[src/rtl/pea_drain_if.sv]
`default_nettype none
// ============================================================================
// Module   : pea_drain_if
// Purpose  : Paired result/status word handshake from the output drain to host.
// Revision : 1.0 - initial release
// ============================================================================
interface pea_drain_if #(
  parameter int width = 32
);
  logic             out_valid;
  logic             out_ready;
  logic [width-1:0] out_result;
  logic [width-1:0] out_status;

  modport master (
    output out_valid,
    output out_result,
    output out_status,
    input  out_ready
  );

  modport slave (
    input  out_valid,
    input  out_result,
    input  out_status,
    output out_ready
  );
endinterface
`default_nettype wire

[src/rtl/pea_output_drain.sv]
`default_nettype none
// ============================================================================
// Module   : pea_output_drain
// Purpose  : Pops result/status FIFO pairs and presents them to the host.
// Revision : 1.0 - initial release
// ============================================================================
module pea_output_drain #(
  parameter int width           = 32,
  parameter int buffer_size_out = 32
) (
  input  logic                               clk,
  input  logic                               rst_n,
  input  logic                               invoke,
  input  logic                               drain_all,
  input  logic [$clog2(buffer_size_out)-1:0] result_pop,
  input  logic [$clog2(buffer_size_out)-1:0] status_pop,
  input  logic [width-1:0]                   result_data,
  input  logic [width-1:0]                   status_data,
  output logic                               rd_en_result,
  output logic                               rd_en_status,
  output logic                               enable,
  output logic                               FC,
  output logic [15:0]                        pair_count,
  pea_drain_if.master                        host
);

  localparam int c_pop_w = $clog2(buffer_size_out);
  localparam int c_rem_w = c_pop_w + 1;

  typedef enum logic [2:0] {
    S_IDLE    = 3'd0,
    S_POP     = 3'd1,
    S_LATCH   = 3'd2,
    S_PRESENT = 3'd3,
    S_DONE    = 3'd4
  } state_t;

  state_t               r_state;
  state_t               w_next;
  logic [c_rem_w-1:0]   r_remaining;
  logic [width-1:0]     r_out_result;
  logic [width-1:0]     r_out_status;
  logic [15:0]          r_pair_count;
  logic                 w_pops_ok;
  logic [c_pop_w-1:0]   w_min_pop;
  logic                 w_xfer;

  assign w_pops_ok = (result_pop != '0) && (status_pop != '0);
  assign w_min_pop = (result_pop < status_pop) ? result_pop : status_pop;
  assign w_xfer    = (r_state == S_PRESENT) && host.out_ready;

  assign enable          = (r_state == S_IDLE) && w_pops_ok;
  assign host.out_result = r_out_result;
  assign host.out_status = r_out_status;
  assign pair_count      = r_pair_count;

  // Pops are re-checked on every POP entry so a firing ends early if a FIFO ran dry.
  always_comb begin
    w_next         = r_state;
    rd_en_result   = 1'b0;
    rd_en_status   = 1'b0;
    host.out_valid = 1'b0;
    FC             = 1'b0;
    case (r_state)
      S_IDLE: begin
        if (invoke && w_pops_ok) w_next = S_POP;
      end
      S_POP: begin
        if (w_pops_ok) begin
          rd_en_result = 1'b1;
          rd_en_status = 1'b1;
          w_next       = S_LATCH;
        end else begin
          w_next = S_DONE;
        end
      end
      S_LATCH: begin
        w_next = S_PRESENT;
      end
      S_PRESENT: begin
        host.out_valid = 1'b1;
        if (host.out_ready) w_next = (r_remaining != '0) ? S_POP : S_DONE;
      end
      S_DONE: begin
        FC     = 1'b1;
        w_next = S_IDLE;
      end
      default: begin
        w_next = S_IDLE;
      end
    endcase
  end

  always_ff @(posedge clk or negedge rst_n) begin
    if (!rst_n) begin
      r_state      <= S_IDLE;
      r_remaining  <= '0;
      r_out_result <= '0;
      r_out_status <= '0;
      r_pair_count <= '0;
    end else begin
      r_state <= w_next;
      // The pair budget is a snapshot; later upstream writes do not extend it.
      if ((r_state == S_IDLE) && (w_next == S_POP))
        r_remaining <= drain_all ? {1'b0, w_min_pop} : c_rem_w'(1);
      if (r_state == S_LATCH) begin
        r_out_result <= result_data;
        r_out_status <= status_data;
        r_remaining  <= r_remaining - c_rem_w'(1);
      end
      if (w_xfer)
        r_pair_count <= r_pair_count + 16'd1;
    end
  end

endmodule
`default_nettype wire

[src/flat_wrapper.sv]
// flat-port wrapper written by rule: the top's interface ports become plain ports
module pea_output_drain_flat 
#(
  parameter int width           = 32,
  parameter int buffer_size_out = 32
)
  (clk, rst_n, invoke, drain_all, result_pop, status_pop, result_data, status_data, rd_en_result, rd_en_status, enable, FC, pair_count, host_out_valid, host_out_result, host_out_status, host_out_ready);
  pea_drain_if #(.width(width)) host_i ();
  input  logic clk;
  input  logic rst_n;
  input  logic invoke;
  input  logic drain_all;
  input  logic [$clog2(buffer_size_out)-1:0] result_pop;
  input  logic [$clog2(buffer_size_out)-1:0] status_pop;
  input  logic [width-1:0] result_data;
  input  logic [width-1:0] status_data;
  output logic rd_en_result;
  output logic rd_en_status;
  output logic enable;
  output logic FC;
  output logic [15:0] pair_count;
  output wire logic [$bits(host_i.out_valid)-1:0] host_out_valid;
  output wire logic [$bits(host_i.out_result)-1:0] host_out_result;
  output wire logic [$bits(host_i.out_status)-1:0] host_out_status;
  input wire logic [$bits(host_i.out_ready)-1:0] host_out_ready;
  assign host_out_valid = host_i.out_valid;
  assign host_out_result = host_i.out_result;
  assign host_out_status = host_i.out_status;
  assign host_i.out_ready = host_out_ready;
  pea_output_drain #(.width(width), .buffer_size_out(buffer_size_out)) u_core (.clk(clk), .rst_n(rst_n), .invoke(invoke), .drain_all(drain_all), .result_pop(result_pop), .status_pop(status_pop), .result_data(result_data), .status_data(status_data), .rd_en_result(rd_en_result), .rd_en_status(rd_en_status), .enable(enable), .FC(FC), .pair_count(pair_count), .host(host_i));
endmodule
[config.mk]
export PLATFORM = ihp-sg13g2
export DESIGN_NAME = pea_output_drain_flat
export DESIGN_NICKNAME = d
export VERILOG_FILES = /design/src/rtl/pea_drain_if.sv /design/src/rtl/pea_output_drain.sv /design/src/flat_wrapper.sv
export SDC_FILE = /design/constraint.sdc
export NUM_CORES = 1
export LEC_CHECK = 0
export ABC_AREA = 1
export BUFFER_PORTS_ARGS = -buffer_cell sg13g2_buf_2
export CAP_MARGIN = 10
export CORE_ASPECT_RATIO = 1.4
export CORE_MARGIN = 17
export CORE_UTILIZATION = 46
export CTS_CLUSTER_SIZE = 5
export DETAILED_ROUTE_END_ITERATION = 12
export PLACE_DENSITY = 0.75
export SLEW_MARGIN = 30
export SYNTH_ARGS = -nofsm -noshare
export SYNTH_HDL_FRONTEND = slang
export SYNTH_SLANG_ARGS = --single-unit
[constraint.sdc]
create_clock -name clk -period 2.7 [get_ports clk]
set_input_delay 0.54 -clock clk [delete_from_list [all_inputs] [get_ports clk]]
set_output_delay 0.54 -clock clk [all_outputs]
set_load 0.005 [all_outputs]
==> impl_results.md, run 1 <==
- Status: complete, but fails checks
- Violated checks: max-fanout violations
- Clock buffer depth: 2
- Hold WC Path Type: flop to flop
- Starting DRC count in detailed routing: 86
- Lkg Pwr: 392 nW
- Vias: roughly 2800
- Worst Path Class, Setup: input pin to output port
- Max Fanout on Critical Path: 4
- Die area: approximately 24000 µm²
- Area growth syn-to-layout: 35.6%
- Startpoint types: input pin
- Seq. cell area: 4360 µm²
- CTS tree: built
- Post-Syn Nets: around 380
- Setup Buffers After CTS: 0
- Crit path arrival time: 1210 ps
- Final non-filler cell total: 501
- Pwr dens: 594 nW/µm²
- Mean Syn Cell Area: 22.8 µm²
- Metal2 Wirelength: ~9200 µm
- Die width: 136 µm
- Sequential area share after synthesis: 0.646
- Fin Clk Skew: about 5.5 ps
- Syn Inst Count: just under 300
- Worst-Margin Slew: 236 ps
- Number of iterations in the first detailed-routing pass: 4
- DR WL/cell: 28.4 µm
- Global-route wire length before repair: ~21000 µm
- Placed cells: 477
- Minimum clock period: 1750 ps
- Drt drc: 0
- Rel. slew slack: 0.906
- Worst IR Drop VDD: 5760 µV
- RSZ-0062 raised after global routing: false
- Mapped cell area: 6750 µm²
- GRT Overall Usage: 0.0803
- Routed vias/inst: 5.54
- # diodes: 0
- Die height: 177 µm
- Max-fanout violation count: 1
- Largest net degree at the start of global routing: 17
- Fillers: 678
- Synth cell types: 22
- Clock Tree Root: buf_8
- N_taps: 0
- Max Clock Freq: 0.571 GHz
- Final Cell Area: 9140 µm²
- Core area: 14200 µm²
- Initial antenna violation count: 0
- Share of cells above drive strength 1: 0.371
- Final hold vios: 0
- Flops & latches, synth: 89
- Clk sinks: 89
- # IOs: approximately 160
- YS warnings: 1
- Max Cap Viol: 0
- Resized cells post-CTS: 0
- GR Overflow Total: 0
- Vias in the first global route: 2938
- Initial core utilization: 0.474
- Post-DP Area: 8360 µm²
- # setup viols final: 0
- Crit path capture type: output port
- Final Cycle Share: 0.648
- Fin. max-slew vios: 0
- Wirelength, routed: roughly 14000 µm
- Layout Nets: 575
- DP Wirelength: 11700 µm
- DR WL Metal4: 101 µm
- Antenna Nets Post-Route: 0
- Hold Buf Count CTS: 0
- WHS: 280 ps
- Setup TNS: 0 ps
- Multi-input gate area: 2170 µm²
- Clock latency on the worst-skew pair: 290 ps
- GPL Wtd Cong: 0.518
- Final Core Density: 0.643
- CTS Buf Count: 17
- CTS H-tree lvls: 4
- IO buf count: 163
- Req. time, crit path: 2160 ps
- Site row count: 37
- Metal3 Wirelength: 4980 µm
- Clk slew on worst S/H paths: 30 ps
## placed cells by master (no fill, tap or decap), types with 9 or more instances in the layout
cell	n
nor2_1	14
buf_16	16
dfrbpq_1	89
mux2_1	64
inv_1	34
o21ai_1	18
xnor2_1	9
buf_2	164
nand2_1	22
buf_1	25
## final cells by class
class,count,area share
Inverter,28,0.0173
Timing Repair Buffer,189,0.183
Clock inverter,7,0.00417
Sequential cell,89,0.477
Clock buffer,17,0.0819
Multi-Input combinational cell,171,0.237
## worst paths after layout
check                                             startpoint                                endpoint  slack (ps)  cells past startpoint
max                                            status_pop[3]                                  enable         950                      6
min                        u_core.pair_count[15]$_DFFE_PN0P_       u_core.pair_count[15]$_DFFE_PN0P_         280                      1
max reg2reg                 u_core.pair_count[1]$_DFFE_PN0P_       u_core.pair_count[14]$_DFFE_PN0P_         990                      9
min reg2reg                u_core.pair_count[15]$_DFFE_PN0P_       u_core.pair_count[15]$_DFFE_PN0P_         280                      1
max in group asynchronous                              rst_n        u_core.pair_count[2]$_DFFE_PN0P_        1510                      4
min in group asynchronous                              rst_n  u_core.host.out_status[13]$_DFFE_PN0P_         490                      1
## Yosys cell counts, drive strengths merged
library cell	number	area, µm²
nand2b	2	18.1
a21o	1	12.7
mux2	64	1160
nand3	8	72.6
inv	28	158
xnor2	9	131
dfrbpq	89	4360
nor2	15	112
buf	8	58.1
nor2b	6	54.4
nand4	3	32.7
nand2	23	171
nor3	6	68.9
a22oi	4	43.4
a21oi	8	72.6
xor2	3	43.5
o21ai	18	163
nand3b	1	12.7
## report_power, final
| part | total (mW) | internal (mW) | switching [mW] |
|---|---|---|---|
| sequential | 2.80 | 2.59 | 0.209 |
| combinational | 1.35 | 0.807 | 0.548 |
| clock | 1.28 | 0.893 | 0.389 |
## layer usage
| layer | global-route usage | vias to the layer above | share of wire |
|---|---|---|---|
| Metal2 | 0.236 | 1265 | 0.64 |
| Metal5 | 0 | - | 0 |
| Metal4 | 0 | 0 | 0.0071 |
| Metal1 | - | 1479 | - |
| Metal3 | 0.0993 | 30 | 0.35 |
## critical path, stage by stage
cell	delay (ps)
buf_2	60
inv_1	60
nand4_1	130
o21ai_1	220
nor3_1	100
buf_2	100
## flip-flops by register name (all words and copies together) (netlist names)
register / flops
u_core.r_state: 3
u_core.r_remaining: 6
u_core.host.out_result: 32
u_core.host.out_status: 32
u_core.pair_count: 16
## through the flow
step,power [mW],setup WS (ps)
CTS,5.49,954
global route,5.68,769
finish,5.44,949
detailed placement,4.18,684
floorplan,3.50,946
global placement,4.13,768
## kinds of logic (layout without fill, tap and decap cells)
group | after synthesis | after routing | share of synthesized area
buffers and inverters | 36 | 241 | 0.0320
xor gates and xnor gates | 12 | 12 | 0.0258
AOI/OAI and AO/OA | 31 | 31 | 0.0433
DFF | 89 | 89 | 0.646
muxes | 64 | 64 | 0.172
and+or+nand+nor | 64 | 64 | 0.0804
No activity file was read; power rests on OpenSTA's default activity.
==> inputs of run 2 (changes only) <==
--- a/config.mk
+++ b/config.mk
@@ -5,12 +5,12 @@
 export SDC_FILE = /design/constraint.sdc
 export NUM_CORES = 1
 export LEC_CHECK = 0
-export ABC_AREA = 1
+export ABC_AREA = 0
 export BUFFER_PORTS_ARGS = -buffer_cell sg13g2_buf_2
 export CAP_MARGIN = 10
 export CORE_ASPECT_RATIO = 1.4
 export CORE_MARGIN = 17
-export CORE_UTILIZATION = 46
+export CORE_UTILIZATION = 44
 export CTS_CLUSTER_SIZE = 5
 export DETAILED_ROUTE_END_ITERATION = 12
 export PLACE_DENSITY = 0.75
==> constraint.sdc (replaced) <==
create_clock -name clk -period 1.6 [get_ports clk]
set_input_delay 0.32 -clock clk [delete_from_list [all_inputs] [get_ports clk]]
set_output_delay 0.32 -clock clk [all_outputs]
set_load 0.005 [all_outputs]
==> impl_results.md, run 2 <==
- Worst IR Drop VDD: 7620 µV
- Mean Syn Cell Area: 24.0 µm²
- Starting DRC count in detailed routing: 135
- DP Wirelength: 11900 µm
- Hold WC Path Type: input pin to flop
- Clock power frac: 0.236
- Hold Buf Count CTS: 0
- Drt drc: 0
- FF-to-FF End: u_core.pair_count[14]$_DFFE_PN0P_
- Sw power: approximately 1.9 mW
- Clock Tree Root: buf_8
- CTS tree: built
- Antenna Nets Post-Route: 0
- Initial core utilization: 0.453
- Power Total: 9.20 mW
- Hold Path Depth: 2
- Xor/xnor cell area share of the yosys netlist: 0.0362
- Max Clock Freq: 0.700 GHz
- FF-to-FF Start: u_core.r_state[2]$_DFF_PN0_
- Number of iterations in the first detailed-routing pass: 4
- Clk sinks: 89
- Crit path arrival time: 1110 ps
- Simple-Gate Fraction of Synth Area: 0.0879
- Internal power: 7.29 mW
- Share of cells above drive strength 1: 0.372
- Minimum clock period: 1430 ps
- Resized cells post-CTS: 0
- Metal2 Wirelength: around 8600 µm
- Clock latency on the worst-skew pair: 290 ps
- Setup TNS: 0 ps
- N_taps: 0
- Pwr dens: a little under 1000 nW/µm²
- Max-fanout violation count: 1
- Max Fanout on Critical Path: 8
- Post-Syn Nets: approximately 360
- CP max stage cell: dfrbpq_1
- Flops & latches, synth: 89
- Metal3 Wirelength: around 5800 µm
- Placed cells: roughly 480
- Initial antenna violation count: 0
- Worst-Margin Slew: 265 ps
- Rel. slew slack: 0.894
- # setup viols final: 0
- Sequence of cells on the critical path: buf_1 -> a221oi_1 -> buf_2 -> and3_1 -> buf_2
- Hold wc startpoint: result_data[0]
- FF-to-FF path depth: 7
- Layout Nets: 579
- Die width: around 140 µm
- Compound-Gate Fraction of Synth Area: 0.0367
- CP max stage delay: between 150 and 200 ps
- Max Cap Viol: 0
- Worst Path Class, Setup: flop to output port
- Main combinational cell family by area after synthesis: multiplexers
- Main synth FF type: dfrbpq_1
- RSZ-0062 raised after global routing: false
- Global-route wire length before repair: 22000 µm
- # IOs: 164
- Die area: 25200 µm²
- Fin Clk Skew: 6.32 ps
- Area growth syn-to-layout: 37.0%
- Clock buffer depth: 2
- Largest net degree at the start of global routing: 17
- IO buf count: 163
- Combinational share of power: 0.252
- Top-count cell post-synth: dfrbpq_1
- Core area: 15000 µm²
- GPL Wtd Cong: between 0.5 and 0.6
- Critical Path Most Common Cell: buf_2
- Worst setup margin: roughly 170 ps
- Wirelength, routed: 14500 µm
- Net Sw Frac: 0.207
- Post-synthesis mux area share: 0.176
- YS warnings: 1
- Share of Yosys cell area claimed by the top area cell type: 0.640
- Crit path capture type: output port
- Mapped cell area: 6810 µm²
- Synth area leader: dfrbpq_1
- Violated checks: max-fanout violations
- Startpoint types: flop
- Setup Buffers After CTS: 0
- Status: complete, but fails checks
- Site row count: 38
- Hold endpoint: u_core.host.out_result[0]$_DFFE_PN0P_
- Commonest non-fill, non-tap cell in the layout: buf_2
- Routed vias/inst: 5.53
- CTS H-tree lvls: 4
- Most frequent cells in the layout: 167 x buf_2, 89 x dfrbpq_1, 66 x mux2_1, 37 x buf_1, 21 x inv_1
- Fin. max-slew vios: 0
- Final Core Density: 0.621
- Synth cell types: 27
- Vias: 2793
- Synth top cells by count: 89 x dfrbpq_1, 66 x mux2_1, 14 x inv_1, 12 x nand2_1, 12 x xnor2_1
- DR WL Metal4: 77 µm
- GR Overflow Total: 0
- # diodes: 0
- Syn Inst Count: between 200 and 300
- Dpl ws: 21.4 ps
- Final Cycle Share: 0.893
- Sequential Power Share: 0.513
- DR WL/cell: ~29 µm
- CTS Buf Count: 17
- Die height: 181 µm
- Synth top area cells: dfrbpq_1 64%, mux2_1 18%, xnor2_1 2.6%, nand2_1 1.3%, nand3_1 1.2%
- Vias in the first global route: roughly 3000
- Sequential area share after synthesis: 0.640
- Final hold vios: 0
- R2R Setup Slk: 180 ps
- Clk slew on worst S/H paths: around 30 ps
- Req. time, crit path: 1280 ps
- Lkg Pwr: approximately 430 nW
- Final non-filler cell total: 505
- GRT Overall Usage: 0.0791
run 2: cells by family after synthesis:
| group | Yosys count |
|---|---|
| compound gates | 25 |
| simple gates | 64 |
| mux | 66 |
| xor+xnor | 17 |
| buf+inv | 23 |
| flops | 89 |
run 2: worst max-delay path by stage:
stage | start | endpoint | depth (start not counted) | slack (ps)
final | u_core.r_state[1]$_DFF_PN0_ | rd_en_status | 5 | 170
after global placement | host_out_ready | u_core.pair_count[14]$_DFFE_PN0P_ | 7 | 50
after floorplan | u_core.r_state[1]$_DFF_PN0_ | u_core.pair_count[14]$_DFFE_PN0P_ | 7 | 170
after CTS | u_core.r_state[2]$_DFF_PN0_ | u_core.pair_count[14]$_DFFE_PN0P_ | 6 | 50
after detailed placement | host_out_ready | u_core.pair_count[14]$_DFFE_PN0P_ | 7 | 20
after global routing | u_core.r_state[0]$_DFF_PN0_ | u_core.host.out_status[17]$_DFFE_PN0P_ | 6 | 80
run 2: metrics by stage:
step	hold slack, ps	instance area [µm²]
5_1_grt	187	9330
2_1_floorplan	264	6810
4_1_cts	199	9290
3_3_place_gp	271	8500
6_report	217	9330
3_5_place_dp	269	8500
run 2: per-layer routing:
metal   track usage  up-vias  part of all wire
Metal1            -     1504                 -
Metal2        0.217     1263              0.59
Metal5            0        -                 0
Metal3        0.112       26              0.40
Metal4            0        0            0.0053
run 2: layout make-up:
cell class / count / area [µm²]
fill: 736 / 5700
sequential: 89 / 4360
multi-input combinational: 172 / 2290
timing repair buffer: 206 / 1810
clock buffer: 17 / 749
inverter: 14 / 76.2
clock inverter: 7 / 38.1
run 2: power by group through the flow:
| stage | Clock, mW | Combinational [mW] | Sequential, mW |
|---|---|---|---|
| after floorplan | 0 | 1.22 | 4.70 |
| after global placement | 0 | 2.30 | 4.72 |
| after detailed placement | 0 | 2.33 | 4.75 |
| after CTS | 2.21 | 2.35 | 4.73 |
| after global routing | 2.30 | 2.54 | 4.80 |
| final | 2.17 | 2.31 | 4.72 |
run 2: critical path: cells and delay by family (launching register included):
family | cells | cell delay, ps
AND/OR/NAND/NOR | 1 | 140
buffers and inverters | 3 | 380
AO/OA/AOI/OAI | 1 | 120
flip-flops | 1 | 180
==> inputs of run 3 (changes only) <==
--- a/config.mk
+++ b/config.mk
@@ -10,7 +10,7 @@
 export CAP_MARGIN = 10
 export CORE_ASPECT_RATIO = 1.4
 export CORE_MARGIN = 17
-export CORE_UTILIZATION = 44
+export CORE_UTILIZATION = 46
 export CTS_CLUSTER_SIZE = 5
 export DETAILED_ROUTE_END_ITERATION = 12
 export PLACE_DENSITY = 0.75
==> constraint.sdc (replaced) <==
create_clock -name clk -period 1.69 [get_ports clk]
set_input_delay 0.338 -clock clk [delete_from_list [all_inputs] [get_ports clk]]
set_output_delay 0.338 -clock clk [all_outputs]
set_load 0.005 [all_outputs]
==> impl_results.md, run 3 (synthesis gave the netlist of run 2 again) <==
- Status: complete, but fails checks
- Violated checks: max-fanout violations
- Die area: 24400 µm²
- FF-to-FF End: u_core.pair_count[14]$_DFFE_PN0P_
- Final non-filler cell total: about 490
- FF-to-FF path depth: 7
- # setup viols final: 0
- R2R Setup Slk: between 150 and 200 ps
- Minimum clock period: 1500 ps
- IO buf count: 163
- Share of cells above drive strength 1: 0.371
- Die width: 137 µm
- Drt drc: 0
- Wirelength, routed: ~14000 µm
- DR WL/cell: around 29 µm
- Resized cells post-CTS: 0
- GR Overflow Total: 0
- Post-DP Area: approximately 8400 µm²
- Worst-Margin Slew: 366 ps
- Layout Nets: approximately 570
- # diodes: 0
- Clk slew on worst S/H paths: 30 ps
- Hold endpoint: u_core.host.out_status[29]$_DFFE_PN0P_
- Initial core utilization: 0.476
- FF-to-FF Start: u_core.r_state[1]$_DFF_PN0_
- Initial antenna violation count: 0
- Die height: 178 µm
- Area growth syn-to-layout: 35.5%
- Max Fanout on Critical Path: 5
- Final hold vios: 0
- Largest net degree at the start of global routing: 17
- Vias in the first global route: ~3000
- Clock Tree Root: buf_8
- Site row count: 37
- Rel. slew slack: 0.854
- Clock buffer depth: 2
- Most frequent cells in the layout: 163 x buf_2, 89 x dfrbpq_1, 66 x mux2_1, 30 x buf_1, 21 x inv_1
- N_taps: 0
- Hold Buf Count CTS: 0
- Hold wc startpoint: status_data[29]
- GPL Wtd Cong: 0.576
- Clock latency on the worst-skew pair: 290 ps
- Max-fanout violation count: 1
- RSZ-0062 raised after global routing: false
- Req. time, crit path: around 1900 ps
- Max Clock Freq: 0.668 GHz
- Fin Clk Skew: 5.00 ps
- Number of iterations in the first detailed-routing pass: 4
- # IOs: about 160
- Commonest non-fill, non-tap cell in the layout: buf_2
- Setup Buffers After CTS: 0
- Crit path capture type: flop
- Fin. max-slew vios: 0
- Vias: 2813
- Crit path arrival time: 1660 ps
- Max Cap Viol: 0
- Final Cell Area: 9230 µm²
- Worst IR Drop VDD: 18100 µV
- CTS tree: built
- Startpoint types: flop
- Setup TNS: 0 ps
- DP Wirelength: between 10000 and 15000 µm
- Final Cycle Share: 0.886
- Pwr dens: around 940 nW/µm²
- Routed vias/inst: between 5 and 6
- Antenna Nets Post-Route: 0
- Lkg Pwr: approximately 390 nW
- Global-route wire length before repair: around 22000 µm
- Hold WC Path Type: input pin to flop
- Clk sinks: 89
- GRT Overall Usage: 0.0811
- CTS Buf Count: 17
- Worst Path Class, Setup: flop to flop
- Core area: 14300 µm²
- CTS H-tree lvls: 4
- Placed cells: 469
- Starting DRC count in detailed routing: 109
- Hold Path Depth: 2
run 3: changes by cell type in the layout (fill, tap and decap cells not counted):
cell,change
buf_1,-7
buf_2,-4
buf_4,-1
run 3: routing by layer:
layer,GRT usage,wire length (µm),vias to the layer above,share of wire
Metal5,0,0,-,0
Metal4,0,252,0,0.018
Metal3,0.112,5600,41,0.39
Metal2,0.230,8490,1287,0.59
Metal1,-,-,1485,-
run 3: layout make-up:
type	count	area [µm²]
repair buffers	194	1710
clock inverters	7	38.1
fillers	698	5070
flip-flops and latches	89	4360
clock buffers	17	749
inverters	14	76.2
multi-input cells	172	2290
run 3: worst max path at each step:
stage / start / end / slack [ps]
after floorplan: u_core.r_state[1]$_DFF_PN0_ / u_core.pair_count[14]$_DFFE_PN0P_ / 260
after global placement: host_out_ready / u_core.pair_count[14]$_DFFE_PN0P_ / 180
after detailed placement: host_out_ready / u_core.pair_count[14]$_DFFE_PN0P_ / 140
after CTS: u_core.r_state[1]$_DFF_PN0_ / u_core.pair_count[14]$_DFFE_PN0P_ / 180
after global routing: u_core.r_state[1]$_DFF_PN0_ / u_core.pair_count[15]$_DFFE_PN0P_ / 80
final: u_core.r_state[1]$_DFF_PN0_ / u_core.pair_count[14]$_DFFE_PN0P_ / 190
run 3: critical path: stages, from the launching register on:
cell and delay (ps):
dfrbpq_1 240, nand3b_1 160, or4_1 260, nor4_2 190
nand4_1 160, buf_1 140, nor3_1 120, xnor2_1 110
run 3: metrics by stage:
stage	power (mW)	setup slack (ps)	utilization	hold slack, ps
final	8.67	193	0.645	236
after detailed placement	6.67	144	0.590	288
after global routing	9.05	78.0	0.645	211
after floorplan	5.61	263	-	264
after global placement	6.61	177	0.590	282
after CTS	8.76	180	0.645	221
run 3: power by group:
| group | internal (mW) | switching, mW |
|---|---|---|
| Sequential | 4.14 | 0.323 |
| Combinational | 1.31 | 0.841 |
| Clock | 1.43 | 0.633 |
| Total | 6.87 | 1.80 |
